==> src/rtl/risc_pkg.sv <==
// Shared definitions for the 8-bit RISC sequencer: opcodes, sequencer states
// and the bundle of datapath strobes the controller drives.
package risc_pkg;

  localparam int unsigned OPCODE_W = 3;

  localparam logic [OPCODE_W-1:0] OP_HLT  = 3'b000;
  localparam logic [OPCODE_W-1:0] OP_SKZ  = 3'b001;
  localparam logic [OPCODE_W-1:0] OP_ADD  = 3'b010;
  localparam logic [OPCODE_W-1:0] OP_ANDD = 3'b011;
  localparam logic [OPCODE_W-1:0] OP_XORR = 3'b100;
  localparam logic [OPCODE_W-1:0] OP_LDA  = 3'b101;
  localparam logic [OPCODE_W-1:0] OP_STO  = 3'b110;
  localparam logic [OPCODE_W-1:0] OP_JMP  = 3'b111;

  typedef enum logic [3:0] {
    S0, S1, S2, S3, S4, S5, S6, S7, HALTED
  } state_t;

  typedef struct packed {
    logic load_ir;
    logic inc_pc;
    logic load_pc;
    logic load_acc;
    logic rd;
    logic wr;
    logic datactl_ena;
    logic halt;
  } ctrl_t;

  // Instructions that read a memory operand into the ALU/accumulator
  function automatic logic is_mem_read_op(input logic [OPCODE_W-1:0] op);
    return (op == OP_ADD) || (op == OP_ANDD) || (op == OP_XORR) || (op == OP_LDA);
  endfunction

endpackage

==> src/rtl/machine_ctrl.sv <==
// Instruction sequencer: 8-state fetch/decode/execute cycle producing registered
// datapath strobes decoded from the state being entered on each enabled edge.
module machine_ctrl
  import risc_pkg::*;
#(
  parameter bit HALT_STICKY = 1'b1
) (
  input  logic                clk,
  input  logic                rst,
  input  logic                ena,
  input  logic [OPCODE_W-1:0] opcode,
  input  logic                zero,
  output logic                load_ir,
  output logic                inc_pc,
  output logic                load_pc,
  output logic                load_acc,
  output logic                rd,
  output logic                wr,
  output logic                datactl_ena,
  output logic                halt
);

  state_t              state, state_nxt;
  logic                parked, parked_nxt;
  logic [OPCODE_W-1:0] op_q, op_nxt;
  logic                zero_q, zero_nxt;
  ctrl_t               out_q, out_nxt;

  always_ff @(posedge clk) begin
    if (rst) begin
      state  <= S0;
      parked <= 1'b1;
      op_q   <= '0;
      zero_q <= 1'b0;
      out_q  <= '0;
    end else begin
      state  <= state_nxt;
      parked <= parked_nxt;
      op_q   <= op_nxt;
      zero_q <= zero_nxt;
      out_q  <= out_nxt;
    end
  end

  // Parked S0 is distinct from an active S0: the first enabled edge after
  // reset or an ena gap enters S0 (fetch) instead of advancing to S1.
  always_comb begin
    state_nxt  = state;
    parked_nxt = parked;
    op_nxt     = op_q;
    zero_nxt   = zero_q;
    if (!ena) begin
      if (HALT_STICKY && (state == HALTED || out_q.halt)) begin
        state_nxt = HALTED;
      end else begin
        state_nxt  = S0;
        parked_nxt = 1'b1;
      end
    end else if (state == HALTED) begin
      state_nxt = HALTED;
    end else if (parked) begin
      state_nxt  = S0;
      parked_nxt = 1'b0;
    end else begin
      unique case (state)
        S0: state_nxt = S1;
        S1: state_nxt = S2;
        S2: begin
          state_nxt = S3;
          op_nxt    = opcode;
          zero_nxt  = zero;
        end
        S3:      state_nxt = (op_q == OP_HLT) ? HALTED : S4;
        S4:      state_nxt = S5;
        S5:      state_nxt = S6;
        S6:      state_nxt = S7;
        S7:      state_nxt = S0;
        default: state_nxt = S0;
      endcase
    end
  end

  always_comb begin
    out_nxt = '0;
    if (state_nxt == HALTED) begin
      out_nxt.halt = 1'b1;
    end else if (!parked_nxt) begin
      unique case (state_nxt)
        S0, S1: begin
          out_nxt.load_ir = 1'b1;
          out_nxt.rd      = 1'b1;
          out_nxt.inc_pc  = 1'b1;
        end
        S3: out_nxt.halt = (op_nxt == OP_HLT);
        S4: begin
          out_nxt.rd          = is_mem_read_op(op_nxt);
          out_nxt.datactl_ena = (op_nxt == OP_STO);
          out_nxt.load_pc     = (op_nxt == OP_JMP);
        end
        S5: begin
          out_nxt.rd          = is_mem_read_op(op_nxt);
          out_nxt.load_acc    = is_mem_read_op(op_nxt);
          out_nxt.datactl_ena = (op_nxt == OP_STO);
          out_nxt.wr          = (op_nxt == OP_STO);
          out_nxt.inc_pc      = (op_nxt == OP_SKZ) && zero_nxt;
          out_nxt.load_pc     = (op_nxt == OP_JMP);
        end
        S6: out_nxt.datactl_ena = (op_nxt == OP_STO);
        S7: out_nxt.inc_pc      = (op_nxt == OP_SKZ) && zero_nxt;
        default: out_nxt = '0;
      endcase
    end
  end

  assign load_ir     = out_q.load_ir;
  assign inc_pc      = out_q.inc_pc;
  assign load_pc     = out_q.load_pc;
  assign load_acc    = out_q.load_acc;
  assign rd          = out_q.rd;
  assign wr          = out_q.wr;
  assign datactl_ena = out_q.datactl_ena;
  assign halt        = out_q.halt;

endmodule

==> config.mk <==
export PLATFORM = ihp-sg13g2
export DESIGN_NAME = machine_ctrl
export DESIGN_NICKNAME = d
export VERILOG_FILES = /design/src/rtl/risc_pkg.sv /design/src/rtl/machine_ctrl.sv
export SDC_FILE = /design/constraint.sdc
export NUM_CORES = 1
export LEC_CHECK = 0
export BUFFER_PORTS_ARGS = -buffer_cell sg13g2_buf_2
export CAP_MARGIN = 40
export CORE_AREA = 18 18 81 84
export DETAILED_ROUTE_END_ITERATION = 8
export DIE_AREA = 0 0 99 102
export GPL_ROUTABILITY_DRIVEN = 0
export GPL_TIMING_DRIVEN = 0
export SKIP_CTS_REPAIR_TIMING = 1
export SLEW_MARGIN = 20
export SYNTH_ARGS = -nofsm -noshare
export SYNTH_HDL_FRONTEND = slang
export SYNTH_SLANG_ARGS = --single-unit
==> constraint.sdc <==
create_clock -name clk -period 1.7 [get_ports clk]
set_input_delay 0.34 -clock clk [delete_from_list [all_inputs] [get_ports clk]]
set_output_delay 0.34 -clock clk [all_outputs]
set_load 0.02 [all_outputs]
==> ihp-sg13g2_excerpts/config.mk <==
# Some lines of ihp-sg13g2/config.mk
# A value set with ?= is a default, which the design's own settings replace.
export DONT_USE_CELLS += \
sg13g2_lgcp_1 \
sg13g2_sighold \
sg13g2_slgcp_1 \
sg13g2_dfrbp_2
export IO_PLACER_V ?= Metal2
export IO_PLACER_H ?= Metal3
export CORE_MARGIN ?= 17.5
export PLACE_DENSITY ?= 0.65
export MIN_ROUTING_LAYER    ?= Metal2
export MAX_ROUTING_LAYER    ?= Metal5
==> ihp-sg13g2_excerpts/tech.lef <==
# Some lines of ihp-sg13g2/lef/sg13g2_tech.lef
LAYER Metal1
  TYPE ROUTING ;
  DIRECTION HORIZONTAL ;
  PITCH 0.42 ;
  WIDTH 0.16 ;
END Metal1
LAYER Metal2
  TYPE ROUTING ;
  DIRECTION VERTICAL ;
  PITCH 0.48 ;
  WIDTH 0.20 ;
END Metal2
LAYER Metal3
  TYPE ROUTING ;
  DIRECTION HORIZONTAL ;
  PITCH 0.42 ;
  WIDTH 0.20 ;
END Metal3
LAYER Metal4
  TYPE ROUTING ;
  DIRECTION VERTICAL ;
  PITCH 0.48 ;
  WIDTH 0.20 ;
END Metal4
LAYER Metal5
  TYPE ROUTING ;
  DIRECTION HORIZONTAL ;
  PITCH 0.42 ;
  WIDTH 0.20 ;
END Metal5
# Some lines of ihp-sg13g2/lef/sg13g2_stdcell.lef
SITE CoreSite
  CLASS CORE ;
  SIZE 0.48 BY 3.78 ;
END CoreSite
==> ihp-sg13g2_excerpts/setRC.tcl <==
# Some lines of ihp-sg13g2/setRC.tcl
# kohm/um and pF/um, for estimates until the routed wires are extracted.
set_layer_rc -layer Metal2 -resistance 2.53519E-03 -capacitance 1.69121E-04
set_layer_rc -layer Metal3 -resistance 1.54329E-03 -capacitance 1.82832E-04
set_layer_rc -layer Metal4 -resistance 6.31424E-04 -capacitance 1.66454E-04
set_layer_rc -layer Metal5 -resistance 6.84051E-04 -capacitance 8.57431E-05
set_wire_rc -signal -resistance 2.07259E-03 -capacitance 1.73072E-04
set_wire_rc -clock -resistance 2.48603E-03 -capacitance 1.44812E-04
==> ihp-sg13g2_excerpts/cells.lib <==
/* Excerpt of the cell library that the flow read, with its values unchanged. It holds, for a
   selection of cell families, the type with the most instances after synthesis of run 1. Some cells
   of the worst setup path after layout of run 1 are included. Some of that path's arcs have their
   delay table, with only the index points near the path's slews and loads. Where several tables fit
   an arc's edges, the slowest sets its delay; tables that set no delay on this path are left out.
   The other tables are samples, cut to their first index points. Other cells, attributes and tables
   are omitted. */
/* ihp-sg13g2/lib/sg13g2_stdcell_typ_1p20V_25C.lib */
library (sg13g2_stdcell_typ_1p20V_25C) {
  delay_model : table_lookup;
  capacitive_load_unit (1,pf);
  leakage_power_unit : "1pW";
  time_unit : "1ns";
  voltage_unit : "1V";
  nom_temperature : 25;
  nom_voltage : 1.2;
  operating_conditions (sg13g2_stdcell_typ_1p20V_25C) {
    process : 1;
    temperature : 25;
    voltage : 1.2;
  }
  lu_table_template (TIMING_DELAY_7x7ds1) {
    variable_1 : input_net_transition;
    variable_2 : total_output_net_capacitance;
  }
  power_lut_template (passive_POWER_7x1ds1) {
    variable_1 : input_transition_time;
  }
  cell (sg13g2_a21oi_1) {
    area : 9.072;
    cell_leakage_power : 114.477;
    pin (Y) {
      direction : "output";
      function : "!((A1*A2)+B1)";
    }
    pin (A1) {
      direction : "input";
      capacitance : 0.00301392;
    }
    pin (A2) {
      direction : "input";
      capacitance : 0.00304949;
    }
    pin (B1) {
      direction : "input";
      capacitance : 0.00287829;
    }
  }
  cell (sg13g2_buf_4) {
    area : 14.5152;
    pin (X) {
      direction : "output";
      function : "A";
      timing () {
        related_pin : "A";
        timing_sense : positive_unate;
        timing_type : combinational;
        cell_fall (TIMING_DELAY_7x7ds1) {
          index_1 ("0.0186, 0.0966");
          index_2 ("0.001, 0.0936");
          values ( \
            "0.0624446, 0.126646", \
            "0.0998451, 0.165055" \
          );
        }
      }
    }
    pin (A) {
      direction : "input";
      capacitance : 0.00370215;
    }
  }
  cell (sg13g2_dfrbpq_1) {
    area : 48.9888;
    cell_leakage_power : 510.516;
    pin (Q) {
      direction : "output";
      function : "IQ";
      timing () {
        related_pin : "CLK";
        timing_sense : non_unate;
        timing_type : rising_edge;
        cell_rise (TIMING_DELAY_7x7ds1) {
          index_1 ("0.0186, 0.0966");
          index_2 ("0.0234, 0.039, 0.0648");
          values ( \
            "0.221556, 0.264872, 0.336742", \
            "0.259702, 0.303134, 0.374646" \
          );
        }
      }
    }
    pin (CLK) {
      direction : "input";
      capacitance : 0.00276968;
      internal_power () {
        rise_power (passive_POWER_7x1ds1) {
          index_1 ("0.0186, 0.0966");
          values ( \
            "0.0110468, 0.0106605" \
          );
        }
      }
    }
    pin (D) {
      direction : "input";
      capacitance : 0.00141962;
    }
    pin (RESET_B) {
      direction : "input";
      capacitance : 0.00508666;
    }
    ff (IQ,IQN) {
      clear : "RESET_B'";
      clocked_on : "CLK";
      next_state : "D";
    }
  }
  cell (sg13g2_mux2_1) {
    area : 18.144;
    pin (X) {
      direction : "output";
      function : "(!S*A0)+(S*A1)";
      timing () {
        related_pin : "S";
        timing_sense : positive_unate;
        timing_type : combinational;
        when : "(!A0 * A1)";
        cell_fall (TIMING_DELAY_7x7ds1) {
          index_1 ("0.0966, 0.174");
          index_2 ("0.001, 0.0234, 0.039");
          values ( \
            "0.13872, 0.20482, 0.241274", \
            "0.160688, 0.228133, 0.264794" \
          );
        }
      }
    }
    pin (A0) {
      direction : "input";
      capacitance : 0.00278055;
    }
    pin (A1) {
      direction : "input";
      capacitance : 0.00288461;
    }
    pin (S) {
      direction : "input";
      capacitance : 0.00505031;
    }
  }
  cell (sg13g2_mux2_2) {
    area : 19.9584;
    cell_leakage_power : 309.292;
    pin (X) {
      direction : "output";
      function : "(!S*A0)+(S*A1)";
    }
    pin (A0) {
      direction : "input";
      capacitance : 0.00277208;
    }
    pin (A1) {
      direction : "input";
      capacitance : 0.00287527;
    }
    pin (S) {
      direction : "input";
      capacitance : 0.00504218;
    }
  }
  cell (sg13g2_nand2_1) {
    area : 7.2576;
    cell_leakage_power : 81.2456;
    pin (Y) {
      direction : "output";
      function : "!(A*B)";
    }
    pin (A) {
      direction : "input";
      capacitance : 0.00288593;
    }
    pin (B) {
      direction : "input";
      capacitance : 0.00297812;
    }
  }
  cell (sg13g2_nand4_1) {
    area : 10.8864;
    pin (Y) {
      direction : "output";
      function : "!(A*B*C*D)";
      timing () {
        related_pin : "D";
        timing_sense : negative_unate;
        timing_type : combinational;
        cell_fall (TIMING_DELAY_7x7ds1) {
          index_1 ("0.0186, 0.0966, 0.174");
          index_2 ("0.001, 0.0234, 0.039");
          values ( \
            "0.0829563, 0.26089, 0.383439", \
            "0.108794, 0.289985, 0.412895", \
            "0.1265, 0.313436, 0.436884" \
          );
        }
      }
    }
    pin (A) {
      direction : "input";
      capacitance : 0.00287103;
    }
    pin (B) {
      direction : "input";
      capacitance : 0.00301034;
    }
    pin (C) {
      direction : "input";
      capacitance : 0.00302907;
    }
    pin (D) {
      direction : "input";
      capacitance : 0.00299934;
    }
  }
  cell (sg13g2_nor2_1) {
    area : 7.2576;
    cell_leakage_power : 82.9235;
    pin (Y) {
      direction : "output";
      function : "!(A+B)";
    }
    pin (A) {
      direction : "input";
      capacitance : 0.00304068;
    }
    pin (B) {
      direction : "input";
      capacitance : 0.00291906;
    }
  }
  cell (sg13g2_nor2b_2) {
    area : 12.7008;
    pin (Y) {
      direction : "output";
      function : "!(A+!B_N)";
      timing () {
        related_pin : "B_N";
        timing_sense : positive_unate;
        timing_type : combinational;
        cell_rise (TIMING_DELAY_7x7ds1) {
          index_1 ("0.0186, 0.0966, 0.174, 0.3294");
          index_2 ("0.001, 0.0468");
          values ( \
            "0.0785573, 0.213982", \
            "0.116584, 0.252127", \
            "0.14183, 0.278166", \
            "0.178896, 0.316831" \
          );
        }
      }
    }
    pin (A) {
      direction : "input";
      capacitance : 0.00567165;
    }
    pin (B_N) {
      direction : "input";
      capacitance : 0.00268047;
    }
  }
  cell (sg13g2_nor3_2) {
    area : 16.3296;
    pin (Y) {
      direction : "output";
      function : "!(A+B+C)";
      timing () {
        related_pin : "B";
        timing_sense : negative_unate;
        timing_type : combinational;
        cell_rise (TIMING_DELAY_7x7ds1) {
          index_1 ("0.0186, 0.0966, 0.174");
          index_2 ("0.001, 0.0468");
          values ( \
            "0.0646975, 0.269395", \
            "0.0892436, 0.298488", \
            "0.103805, 0.324675" \
          );
        }
      }
    }
    pin (A) {
      direction : "input";
      capacitance : 0.00575969;
    }
    pin (B) {
      direction : "input";
      capacitance : 0.0057518;
    }
    pin (C) {
      direction : "input";
      capacitance : 0.00557185;
    }
  }
  cell (sg13g2_or3_1) {
    area : 12.7008;
    pin (X) {
      direction : "output";
      function : "(A+B+C)";
      timing () {
        related_pin : "C";
        timing_sense : positive_unate;
        timing_type : combinational;
        cell_fall (TIMING_DELAY_7x7ds1) {
          index_1 ("0.0186, 0.0966, 0.174");
          index_2 ("0.001, 0.0234");
          values ( \
            "0.11264, 0.18736", \
            "0.141305, 0.216676", \
            "0.164365, 0.241043" \
          );
        }
      }
    }
    pin (A) {
      direction : "input";
      capacitance : 0.00259423;
    }
    pin (B) {
      direction : "input";
      capacitance : 0.00252763;
    }
    pin (C) {
      direction : "input";
      capacitance : 0.00240308;
    }
  }
}
**After elaboration in Yosys (flattened, before gate mapping)**

Cells that the tools add are included.
Widths: inputs -> output; s select.

- Bits in registers: 17
- Input port bits: 7
- Output and inout bits: 8

- Mux-type cells: 23
- Reduce and logical (&&, ||, !) cells: 17
- Eq/ne operators: 21
- Bitwise operators: 3

Operators with widths:

| kind | count |
|---|---|
| $eq 4x3->1 const B | 7 |
| $pmux 4 s7 | 1 |
| $mux 4 | 5 |
| $eq 3x3->1 const B | 4 |
| $eq 4x2->1 const B | 3 |
| $mux 3 | 4 |
| $reduce_or 4->1 | 3 |
| $mux 1 | 11 |
| $eq 4x1->1 const B | 2 |
| $eq 4x4->1 const B | 2 |
| $logic_not 4->1 | 2 |
| $eq 3x2->1 const B | 2 |
| $logic_not 3->1 | 2 |
| $reduce_or 2->1 | 3 |
| $reduce_or 3->1 | 2 |
| $logic_or 1x1->1 | 4 |
| $pmux 1 s2 | 2 |
| $eq 3x1->1 const B | 1 |
| $not 1->1 | 3 |
| $logic_and 1x1->1 | 1 |

**Longest topological paths before layout**

Gate-level depths: netlist of run 1.

- Depth after elaboration: 10
- Gate-level depth with buffers: 6

**Least setup slack after synthesis of run 1**

Ideal clock, no wire load.

- Kind: reg2reg
- From: register state[1]
- To: register out_q, in the netlist datactl_ena
- Path slack: 0.672 ns
- Clock period less this slack: 1.028 ns
- Required time: 1.575 ns
- Buffers on the path: 1
- Data arrival time: 0.903 ns
- Stages on the path, launching flop included: 7
- Cells stage by stage: dfrbpq_1 > nor2b_2 > nand4_1 > buf_4 > mux2_1 > or3_1 > nor3_2

- Cells in the longest elaborated chain, start to end: 9
- Elaborated cells between the ends (all ways): 29

RTL lines:

| item | RTL line | source |
|---|---|---|
| start, declared | machine_ctrl.sv:23 | `state_t state, state_nxt;` |
| start signal, assigned | machine_ctrl.sv:37 | `state <= state_nxt;` |
| $eq 4x3->1 (tied with other cells) | machine_ctrl.sv:65 | `unique case (state)` |
| $pmux 4 s7 | machine_ctrl.sv:65 |  |
| $mux 4 | machine_ctrl.sv:61 | `end else if (parked) begin` |
| $mux 4 | machine_ctrl.sv:59 | `end else if (state == HALTED) begin` |
| $mux 4 | machine_ctrl.sv:52 | `if (!ena) begin` |
| $eq 4x3->1 | machine_ctrl.sv:88 | `unique case (state_nxt)` |
| $reduce_or 3->1 (no source line) | - |  |
| $not 1->1 (no source line) | - |  |
| $reduce_or 4->1 (no source line) | - |  |
| end signal, assigned | machine_ctrl.sv:41 | `out_q <= out_nxt;` |
| end, declared | machine_ctrl.sv:27 | `ctrl_t out_q, out_nxt;` |

Several ways; a longest one is shown, not always the timed one.
A chain may end at the register's enable or synchronous reset.

**Final worst setup path of run 1**

Same ends and word-level chain as after synthesis.

**Use of the excerpt's cells after synthesis of run 1**

Cells by type:

| cell | count | area (sq um) |
|---|---|---|
| dfrbpq_1 | 17 | 832.8 |
| nor2_1 | 9 | 65.3 |
| a21oi_1 | 6 | 54.4 |
| nand2_1 | 6 | 43.5 |
| mux2_2 | 5 | 99.8 |
| or3_1 | 3 | 38.1 |
| mux2_1 | 2 | 36.3 |
| nor3_2 | 1 | 16.3 |
| buf_4 | 1 | 14.5 |
| nor2b_2 | 1 | 12.7 |
| nand4_1 | 1 | 10.9 |
| other types (15) | 30 | 292.1 |
| all cells | 82 | 1516.8 |

**Slew, load and delay along the final worst setup path of run 1**

With extracted wires. A load is pins plus wire; the timer also models wire resistance, so a delay can differ from the table's value at that load.

- Kind: reg2reg
- Clock arrival at the launching flip-flop: 0.1835 ns

Arc by arc:

| cell | pins | edges | input wire delay (ns) | slew at the input (ns) | fanout | output load (pF) | cell delay (ns) | output arrival (ns) |
|---|---|---|---|---|---|---|---|---|
| dfrbpq_1 | CLK -> Q | rise -> rise | 0.0000 | 0.0543 | 6 | 0.0293 | 0.2550 | 0.4385 |
| nor2b_2 | B_N -> Y | rise -> rise | 0.0007 | 0.1246 | 2 | 0.0079 | 0.1462 | 0.5854 |
| nand4_1 | D -> Y | rise -> fall | 0.0001 | 0.0649 | 1 | 0.0040 | 0.1225 | 0.7080 |
| buf_4 | A -> X | fall -> fall | 0.0000 | 0.0860 | 2 | 0.0103 | 0.1013 | 0.8093 |
| buf_1 | A -> X | fall -> fall | 0.0000 | 0.0251 | 8 | 0.0408 | 0.1494 | 0.9588 |
| mux2_1 | S -> X | fall -> fall | 0.0003 | 0.1310 | 1 | 0.0039 | 0.1571 | 1.1162 |
| or3_1 | C -> X | fall -> fall | 0.0000 | 0.0379 | 2 | 0.0105 | 0.1515 | 1.2677 |
| nor3_2 | B -> Y | fall -> rise | 0.0001 | 0.0580 | 1 | 0.0040 | 0.0905 | 1.3584 |

- Data arrival time: 1.3584 ns
- Required time: 1.7577 ns
- Path slack: 0.3993 ns

==> qor.yml, run 1 <==
ant_nets: 0
routed-via-count: 626
regArea_um2: 832.8
synth.distinct_cells: 26
cp-start-kind: "flop"
final.period_utilization_pct: 76.51
clock_path_buffers: 2
clkSinkCount: 17
fp.dieW_um: 99
layout_commonest_cell: "buf_2"
postSynthCellCount: 82
yosysWarnings: 1
p_leak_uw: 0.1403
first_global_vias: 695
ir_worst_vdd_uv: 1952
root_buffer: "buf_2"
syn-cell-area_um2: 1517
min_period_ps: 1301
clk_pin_slew_ps: 60
rsz0062_at_grt: "false"
tritoncts: "built"
pwr-share-seq_pct: 75.0
crit_type: "reg -> reg"
syn_avg_cell_area_um2: 18.50
max_flop_register: "state"
cts_buffers: 5
layout-drive-gt1-share_pct: 23.97
p_int_uw: 615.2
wl_um: 2326
power_density_nw_per_um2: 396.2
coreArea_um2: 4010
n_antenna_cell: 0
cp_slowest_cell: "dfrbpq_1"
wl_per_cell_um: 19.22
cp_max_fo: 8
worstSkewPairLatency_ps: 180
cp.buffers_inverters: 2
nets: 127
start_util_pct: 37.83
hp-class: "in -> reg"
clockPowerShare_pct: 21.2
layout_common_cells: "buf_2 (19), dfrbpq_1 (17), tiehi (17)"
area_delta_synth_final_pct: 20.57
grt_max_degree: 9
multi_input_area_um2: 640.5
drt_pass1_iterations: 4
port_buffers: 14
p_sw_uw: 109.3
cap_violations: 0
ys_ff_latch: 17
utilization_pct: 45.61
pwr-share-comb_pct: 3.8
row_count: 17
grt_overflow: 0
die_y_um: 102
h-tree-depth: 2
largest_register_ff_count: 4
gr-usage-all-layers_pct: 3.828
drv_fanout: 0
ys_seq_area_share_pct: 54.90
taps: 0
antenna_found_initial: 0
grt_pass1_wl_um: 4075
pin_count: 15
slowest_delay_ps: 250
cp-end-kind: "flop"
viasPerCell: 5.174
required_ps: 1760
drt-initial-drc-count: 79
worstPathArrival_ps: 1360
relSlewSlack_pct: 89.20
cp_cell_sequence: "nor2b_2, nand4_1, buf_4, buf_1, mux2_1, or3_1, nor3_2"
sw_frac_of_total_pct: 15.08
dieArea_um2: 10100
tightest_slew_ps: 270.7
hpwl_um: 1752
drv_slew: 0
reg_top3: "state (4), op_q (3)"
hold_viol: 0
drc: 0
status: "complete, no violations"
clock_skew_ps: 4.297
timing.fmax_ghz: 0.7688
finalSetupViolations: 0
crit_family: "simple AND/OR/NAND/NOR gates"
final.setup.tns_ps: 0
nFillCells: 255
==> layout make-up <==
class | instances | share of cell area, %
plain buffers | 1 | 0.7936
clock buffers | 5 | 2.480
clock inverters | 3 | 0.8929
inverters | 4 | 1.190
multi-input cells | 59 | 35.02
flip-flops and latches | 17 | 45.54
tie cells | 17 | 6.746
repair buffers | 15 | 7.341
==> synthesized netlist by cell type, drive strengths merged <==
cell type | n | area (µm²)
nor3 | 3 | 34.47
and4 | 1 | 14.52
or2 | 1 | 9.072
or4 | 1 | 16.33
nand2 | 6 | 43.55
buf | 1 | 14.52
nand2b | 2 | 18.14
o21ai | 2 | 18.14
mux2 | 7 | 136.1
nand3 | 2 | 18.14
and2 | 5 | 45.36
tiehi | 1 | 7.258
inv | 4 | 21.77
nor2b | 3 | 30.84
nor4 | 3 | 32.66
xor2 | 2 | 29.03
or3 | 3 | 38.10
dfrbpq | 17 | 832.8
xnor2 | 1 | 14.52
nor2 | 10 | 76.20
nand4 | 1 | 10.89
a21oi | 6 | 54.43
==> metal layers <==
metal	wire length [µm]	vias up	GRT usage, %
Metal1	-	352	-
Metal4	73	0	0.09403
Metal3	1061	15	6.280
Metal5	0	-	0
Metal2	1191	259	9.215
==> worst reg2reg max path, delay by kind of cell (launching register included) <==
kind | cells | stage delay [ps]
buffers and inverters | 2 | 250
multiplexers | 1 | 160
AND/OR/NAND/NOR | 4 | 510
flip-flops | 1 | 250
==> through the flow <==
stage          total power (µW)  cells  hold WS, ps  setup WS, ps  cell area [µm²]
6_report                  724.6    121        285.6         399.3             1829
5_1_grt                   755.8    121        262.7         287.1             1829
4_1_cts                   731.6    121        270.6         406.6             1829
3_5_place_dp              578.9    113        342.0         386.7             1767
3_3_place_gp              578.2    112        337.3         519.5             1760
2_1_floorplan             566.2     98        296.4         672.0             1633
==> cell families after synthesis <==
logic type / after synthesis / share of synthesized area [%]
simple gates: 41 / 25.60
flops: 17 / 54.90
compound gates: 8 / 4.785
mux: 7 / 8.971
buf+inv: 5 / 2.392
xor+xnor: 3 / 2.871
other cells: 1 / 0.4785
==> power by group through the flow <==
stage          clock network, µW  registers [µW]  logic [µW]
6_report                     154             544        27.4
5_1_grt                      183             542        31.3
4_1_cts                      162             543        27.0
3_5_place_dp                   0             552        26.9
3_3_place_gp                   0             552        26.3
2_1_floorplan                  0             554        12.4
==> worst paths after layout <==
check | to | cells past startpoint | slack, ps | startpoint
worst max-delay path | datactl_ena$_SDFF_PP0_ | 7 | 400 | state[1]$_SDFF_PP0_
worst min-delay path | halt$_SDFF_PP0_ | 2 | 290 | rst
worst max register to register | datactl_ena$_SDFF_PP0_ | 7 | 400 | state[1]$_SDFF_PP0_
worst min register to register | datactl_ena$_SDFF_PP0_ | 1 | 350 | op_q[0]$_SDFF_PP0_
Note: power is estimated with default switching activity, not from simulation.
==> run 2, diff against run 1 <==
ABC_AREA = 1   (was not set)
clock period = 1.33 ns   (was 1.7 ns; I/O delays follow)
==> qor.yml, run 2 <==
reg_top3: "state (4), op_q (3)"
pwr-share-seq_pct: 73.9  # -1.1 points
timing.rr.start: "state[2]$_SDFF_PP0_"
status: "complete, no violations"
ir_worst_vdd_uv: 6420  # +230%
endpoint: "inc_pc$_SDFF_PP0_"
coreArea_um2: 4010  # unchanged
pin_count: 15  # unchanged
layout_commonest_cell: "nand2_1"
ys_seq_area_share_pct: 52.28  # -2.6 points
viasPerCell: 4.854  # -6.2%
h-tree-depth: 2  # unchanged
drt_pass1_iterations: 4  # unchanged
ys_ff_latch: 17  # unchanged
rr_endpoint: "inc_pc$_SDFF_PP0_"
syn-cell-area_um2: 1593  # +5.0%
total_power_uw: 956.6  # +32%
grt_pass1_wl_um: 4644  # +14%
port_buffers: 14  # unchanged
synth.distinct_cells: 22  # -15%
fin_hold_ws_ps: 244.0  # -41.64 ps
final.period_utilization_pct: 88.48  # +12 points
nFillCells: 267  # +4.7%
synth_most_common_cell: "nand2_1"
p_int_uw: 802.3  # +30%
gr-usage-all-layers_pct: 4.328  # +0.50 points
p_leak_uw: 0.1304  # -7.0%
wl_um: 2650  # +14%
cts_buffers: 5  # unchanged
row_count: 17  # unchanged
clockPowerShare_pct: 20.8  # -0.4 points
multi_input_area_um2: 635.0  # -0.85%
drv_slew: 0  # unchanged
wl_per_cell_um: 16.88  # -12%
die_y_um: 102  # unchanged
required_ps: 1400  # -360 ps
dieArea_um2: 10100  # unchanged
synth.area.mux_share_pct: 0  # -9.0 points
regArea_um2: 832.8  # unchanged
drv_fanout: 0  # unchanged
power_density_nw_per_um2: 492.3  # +24%
largest_register_ff_count: 4  # unchanged
layout-drive-gt1-share_pct: 17.20  # -6.8 points
rrSetupSlack_ps: 150  # -250 ps
root_buffer: "buf_2"
p_sw_uw: 154.2  # +41%
n_antenna_cell: 0  # unchanged
clock_path_buffers: 2  # unchanged
yosys.area.top_type: "dfrbpq_1"
clk_pin_slew_ps: 60  # about the same
tritoncts: "built"
cp_cell_sequence: "inv_2, buf_2, nand4_1, buf_2, nand2_1, nand2_1, nor2_1, nand2_1, a21oi_1"
antenna_found_initial: 0  # unchanged
timing.fmax_ghz: 0.8498  # +11%
hpwl_um: 2174  # +24%
cp_slowest_cell: "dfrbpq_1"
cp_common_cell: "nand2_1"
hp-class: "in -> reg"
area_delta_synth_final_pct: 21.98
synth_comb_area_leader: "simple AND/OR/NAND/NOR gates"
routed-via-count: 762  # +22%
synth_ff_type: "dfrbpq_1"
pwr-share-comb_pct: 5.3  # +1.5 points
startpoint: "state[2]$_SDFF_PP0_"
first_global_vias: 811  # +17%
max_flop_register: "state"
fin_area_um2: 1943  # +6.2%
yosysWarnings: 1  # unchanged
finalSetupViolations: 0  # unchanged
nets: 163  # +28%
fp.dieW_um: 99  # unchanged
relSlewSlack_pct: 94.53  # +5.3 points
synth_top_area_share_pct: 52.28  # -2.6 points
syn_avg_cell_area_um2: 13.97  # -24%
cp-end-kind: "flop"
drc: 0  # unchanged
synthTopCellsByCount: "nand2_1 (26), inv_1 (20), dfrbpq_1 (17)"
min_period_ps: 1177  # -123.9 ps
worstPathArrival_ps: 1250  # -110 ps
grt_overflow: 0  # unchanged
cp_max_fo: 8  # unchanged
drt-initial-drc-count: 84  # +6.3%
reg2regPathDepth: 9  # +2
clock_skew_ps: 10.30  # +6.000 ps
cp-start-kind: "flop"
slowest_delay_ps: 210  # -40 ps
synth_compound_area_share_pct: 3.645  # -1.1 points
start_util_pct: 39.73  # +1.9 points
sw_frac_of_total_pct: 16.12  # +1.0 points
taps: 0  # unchanged
synthTopCellsByArea: "dfrbpq_1 (52%), nand2_1 (12%), inv_1 (6.8%), nor2_1 (6.8%), nand3_1 (6.8%)"
grt_max_degree: 9  # unchanged
tightest_slew_ps: 137.0  # -133.6 ps
postSynthCellCount: 114  # +39%
worstSkewPairLatency_ps: 190  # about the same
clkSinkCount: 17  # unchanged
ant_nets: 0  # unchanged
utilization_pct: 48.46  # +2.9 points
dpl_cell_area_um2: 1843  # +4.3%
hold_viol: 0  # unchanged
synth_xor_area_share_pct: 0  # -2.9 points
synth-simple-area-share_pct: 35.76  # +10 points
layout_common_cells: "nand2_1 (25), inv_1 (23), buf_2 (21)"
cap_violations: 0  # unchanged
place_ws_ps: 34.11  # -352.6 ps
crit_type: "reg -> reg"
fin_ws_ps: 153.3  # -246.1 ps
-- run 2: metal layers --
metal	vias up	track usage, %	wire length (µm)
Metal5	-	0	0
Metal4	0	0.1881	107
Metal3	22	6.726	1133
Metal2	310	10.81	1408
Metal1	430	-	-
-- run 2: worst min-delay path by stage --
stage | from | cells past startpoint | to | slack (ps)
2_1_floorplan | rst | 1 | op_q[1]$_SDFF_PP0_ | 320
6_report | rst | 2 | state[1]$_SDFF_PP0_ | 240
4_1_cts | rst | 2 | state[1]$_SDFF_PP0_ | 240
3_5_place_dp | zero_q$_SDFF_PP0_ | 3 | zero_q$_SDFF_PP0_ | 370
5_1_grt | rst | 2 | state[1]$_SDFF_PP0_ | 230
3_3_place_gp | zero_q$_SDFF_PP0_ | 3 | zero_q$_SDFF_PP0_ | 370
-- run 2: stage by stage --
stage	TNS, ps	std cells
after floorplan	0	130
after global placement	0	144
after detailed placement	0	145
after CTS	0	153
after global routing	-2.473	157
final	0	157
-- run 2: logic make-up after synthesis --
logic type             count (synthesis)
AND/OR/NAND/NOR                       68
buffers and inverters                 22
flip-flops                            17
AO/OA/AOI/OAI                          6
other                                  1
-- run 2: worst max-delay path, delay by kind of cell (launching register included) --
kind	cells	cell delay, ps
buffers and inverters	3	280
flip-flops	1	210
AO/OA/AOI/OAI	1	70
AND/OR/NAND/NOR	5	480
-- run 2: cell type report --
class / count / share of cell area [%]
buffer: 1 / 0.4669
clock buffer: 5 / 2.334
clock inverter: 3 / 0.8403
inverter: 21 / 5.976
multi-input combinational: 74 / 32.68
sequential: 17 / 42.86
tie: 17 / 6.349
timing repair buffer: 19 / 8.497
-- run 2: power groups by stage --
stage               Sequential (µW)  Combinational, µW  Clock [µW]
floorplan                       722               25.5           0
global placement                718               49.6           0
detailed placement              718               50.1           0
CTS                             707               50.2         207
global route                    706               58.1         233
finish                          707               50.5         199
==> run 3, diff against run 2 <==
ABC_AREA = not set   (was 1)
==> qor.yml, run 3 (same netlist as run 1, synthesis figures left out) <==
worstSkewPairLatency_ps: 180  # about the same
cp-start-kind: "flop"
grt_max_degree: 9  # unchanged
drt-initial-drc-count: 85  # +1.2%
wl_per_cell_um: 19.45  # +15%
reg_top3: "state (4), op_q (3)"
clock_skew_ps: 4.377  # -5.919 ps
worstPathArrival_ps: 1260  # about the same
grtUsagemetal2_pct: 9.215  # -1.6 points
die_y_um: 102  # unchanged
fin_area_um2: 1833  # -5.7%
ant_nets: 0  # unchanged
min_period_ps: 1204  # +27.26 ps
total_power_uw: 925.1  # -3.3%
grt.busiest_layer: "Metal2"
first_global_vias: 695  # -14%
nFillCells: 256  # -4.1%
wl_um: 2354  # -11%
cp-end-kind: "flop"
grt_pass1_wl_um: 4075  # -12%
status: "complete, no violations"
row_count: 17  # unchanged
largest_register_ff_count: 4  # unchanged
fp.dieW_um: 99  # unchanged
p_leak_uw: 0.1400  # +7.4%
fin_ws_ps: 126.0  # -27.26 ps
finalSetupViolations: 0  # unchanged
cp_max_fo: 8  # unchanged
hp-class: "in -> reg"
place_ws_ps: 56.58  # +22.47 ps
taps: 0  # unchanged
n_antenna_cell: 0  # unchanged
gr-usage-all-layers_pct: 3.828  # -0.50 points
rsz0062_at_grt: "false"
drc: 0  # unchanged
tritoncts: "built"
pin_count: 15  # unchanged
hold_viol: 0  # unchanged
drv_slew: 0  # unchanged
port_buffers: 14  # unchanged
layout_common_cells: "buf_2 (20), tiehi (17), dfrbpq_1 (16)"
root_buffer: "buf_2"
timing.fmax_ghz: 0.8306  # -2.3%
area_delta_synth_final_pct: 20.81
cap_violations: 0  # unchanged
clk_pin_slew_ps: 60  # about the same
hpwl_um: 1752  # -19%
dpl_cell_area_um2: 1767  # -4.1%
final.period_utilization_pct: 90.53  # +2.0 points
antenna_found_initial: 0  # unchanged
clkSinkCount: 17  # unchanged
power_density_nw_per_um2: 504.8  # +2.5%
grt_util_metal4_pct: 0.09403  # -0.094 points
required_ps: 1390  # about the same
use_metal3_pct: 6.280  # -0.45 points
layout_commonest_cell: "buf_2"
final.setup.tns_ps: 0  # unchanged
max_flop_register: "state"
crit_type: "reg -> reg"
tightest_slew_ps: 272.3  # +135.2 ps
start_util_pct: 37.83  # -1.9 points
h-tree-depth: 2  # unchanged
drv_fanout: 0  # unchanged
dieArea_um2: 10100  # unchanged
relSlewSlack_pct: 89.14  # -5.4 points
grt_overflow: 0  # unchanged
ir_worst_vdd_uv: 2999  # -53%
routed-via-count: 625  # -18%
drt_pass1_iterations: 4  # unchanged
utilization_pct: 45.70  # -2.8 points
layout-drive-gt1-share_pct: 25.62  # +8.4 points
nets: 127  # -22%
viasPerCell: 5.165  # +6.4%
coreArea_um2: 4010  # unchanged
cts_buffers: 5  # unchanged
clock_path_buffers: 2  # unchanged
[run 3: critical path, cell delays in order (launching register included)]
cell	delay (ps)
dfrbpq_2	230
nor2b_2	130
nand4_1	120
buf_4	100
buf_2	120
mux2_1	140
or3_1	150
nor3_2	90
[run 3: area by class of cell]
cell class | instances | area, µm² | area share, %
plain buffers | 1 | 14.52 | 0.7921
clock buffers | 5 | 45.36 | 2.475
clock inverters | 3 | 16.33 | 0.8911
inverters | 4 | 21.77 | 1.188
multi-input cells | 59 | 640.5 | 34.95
flip-flops and latches | 17 | 834.6 | 45.54
tie cells | 17 | 123.4 | 6.733
repair buffers | 15 | 136.1 | 7.426
[run 3: metrics by stage]
stage	hold slack, ps	std cells
floorplan	296.4	98
global placement	337.3	112
detailed placement	342.0	113
CTS	196.6	121
global route	188.7	121
finish	210.0	121
[run 3: power by group]
group / total, µW / switching, µW / internal (µW)
Clock: 195 / 113 / 81.3
Sequential: 695 / 2.64 / 692
Combinational: 35.2 / 22.4 / 12.8
[run 3: per-layer routing]
layer,wire [µm],vias up
Metal1,-,351
Metal2,1236,265
Metal3,1057,9
Metal4,60,0
Metal5,0,-
[run 3: worst paths after layout]
check                                         start                     end  slack [ps]  cells after the start
worst min-delay path                            rst         halt$_SDFF_PP0_         210                      2
worst max-delay path            state[1]$_SDFF_PP0_  datactl_ena$_SDFF_PP0_         130                      7
worst max register to register  state[1]$_SDFF_PP0_  datactl_ena$_SDFF_PP0_         130                      7
worst min register to register   op_q[0]$_SDFF_PP0_  datactl_ena$_SDFF_PP0_         350                      1
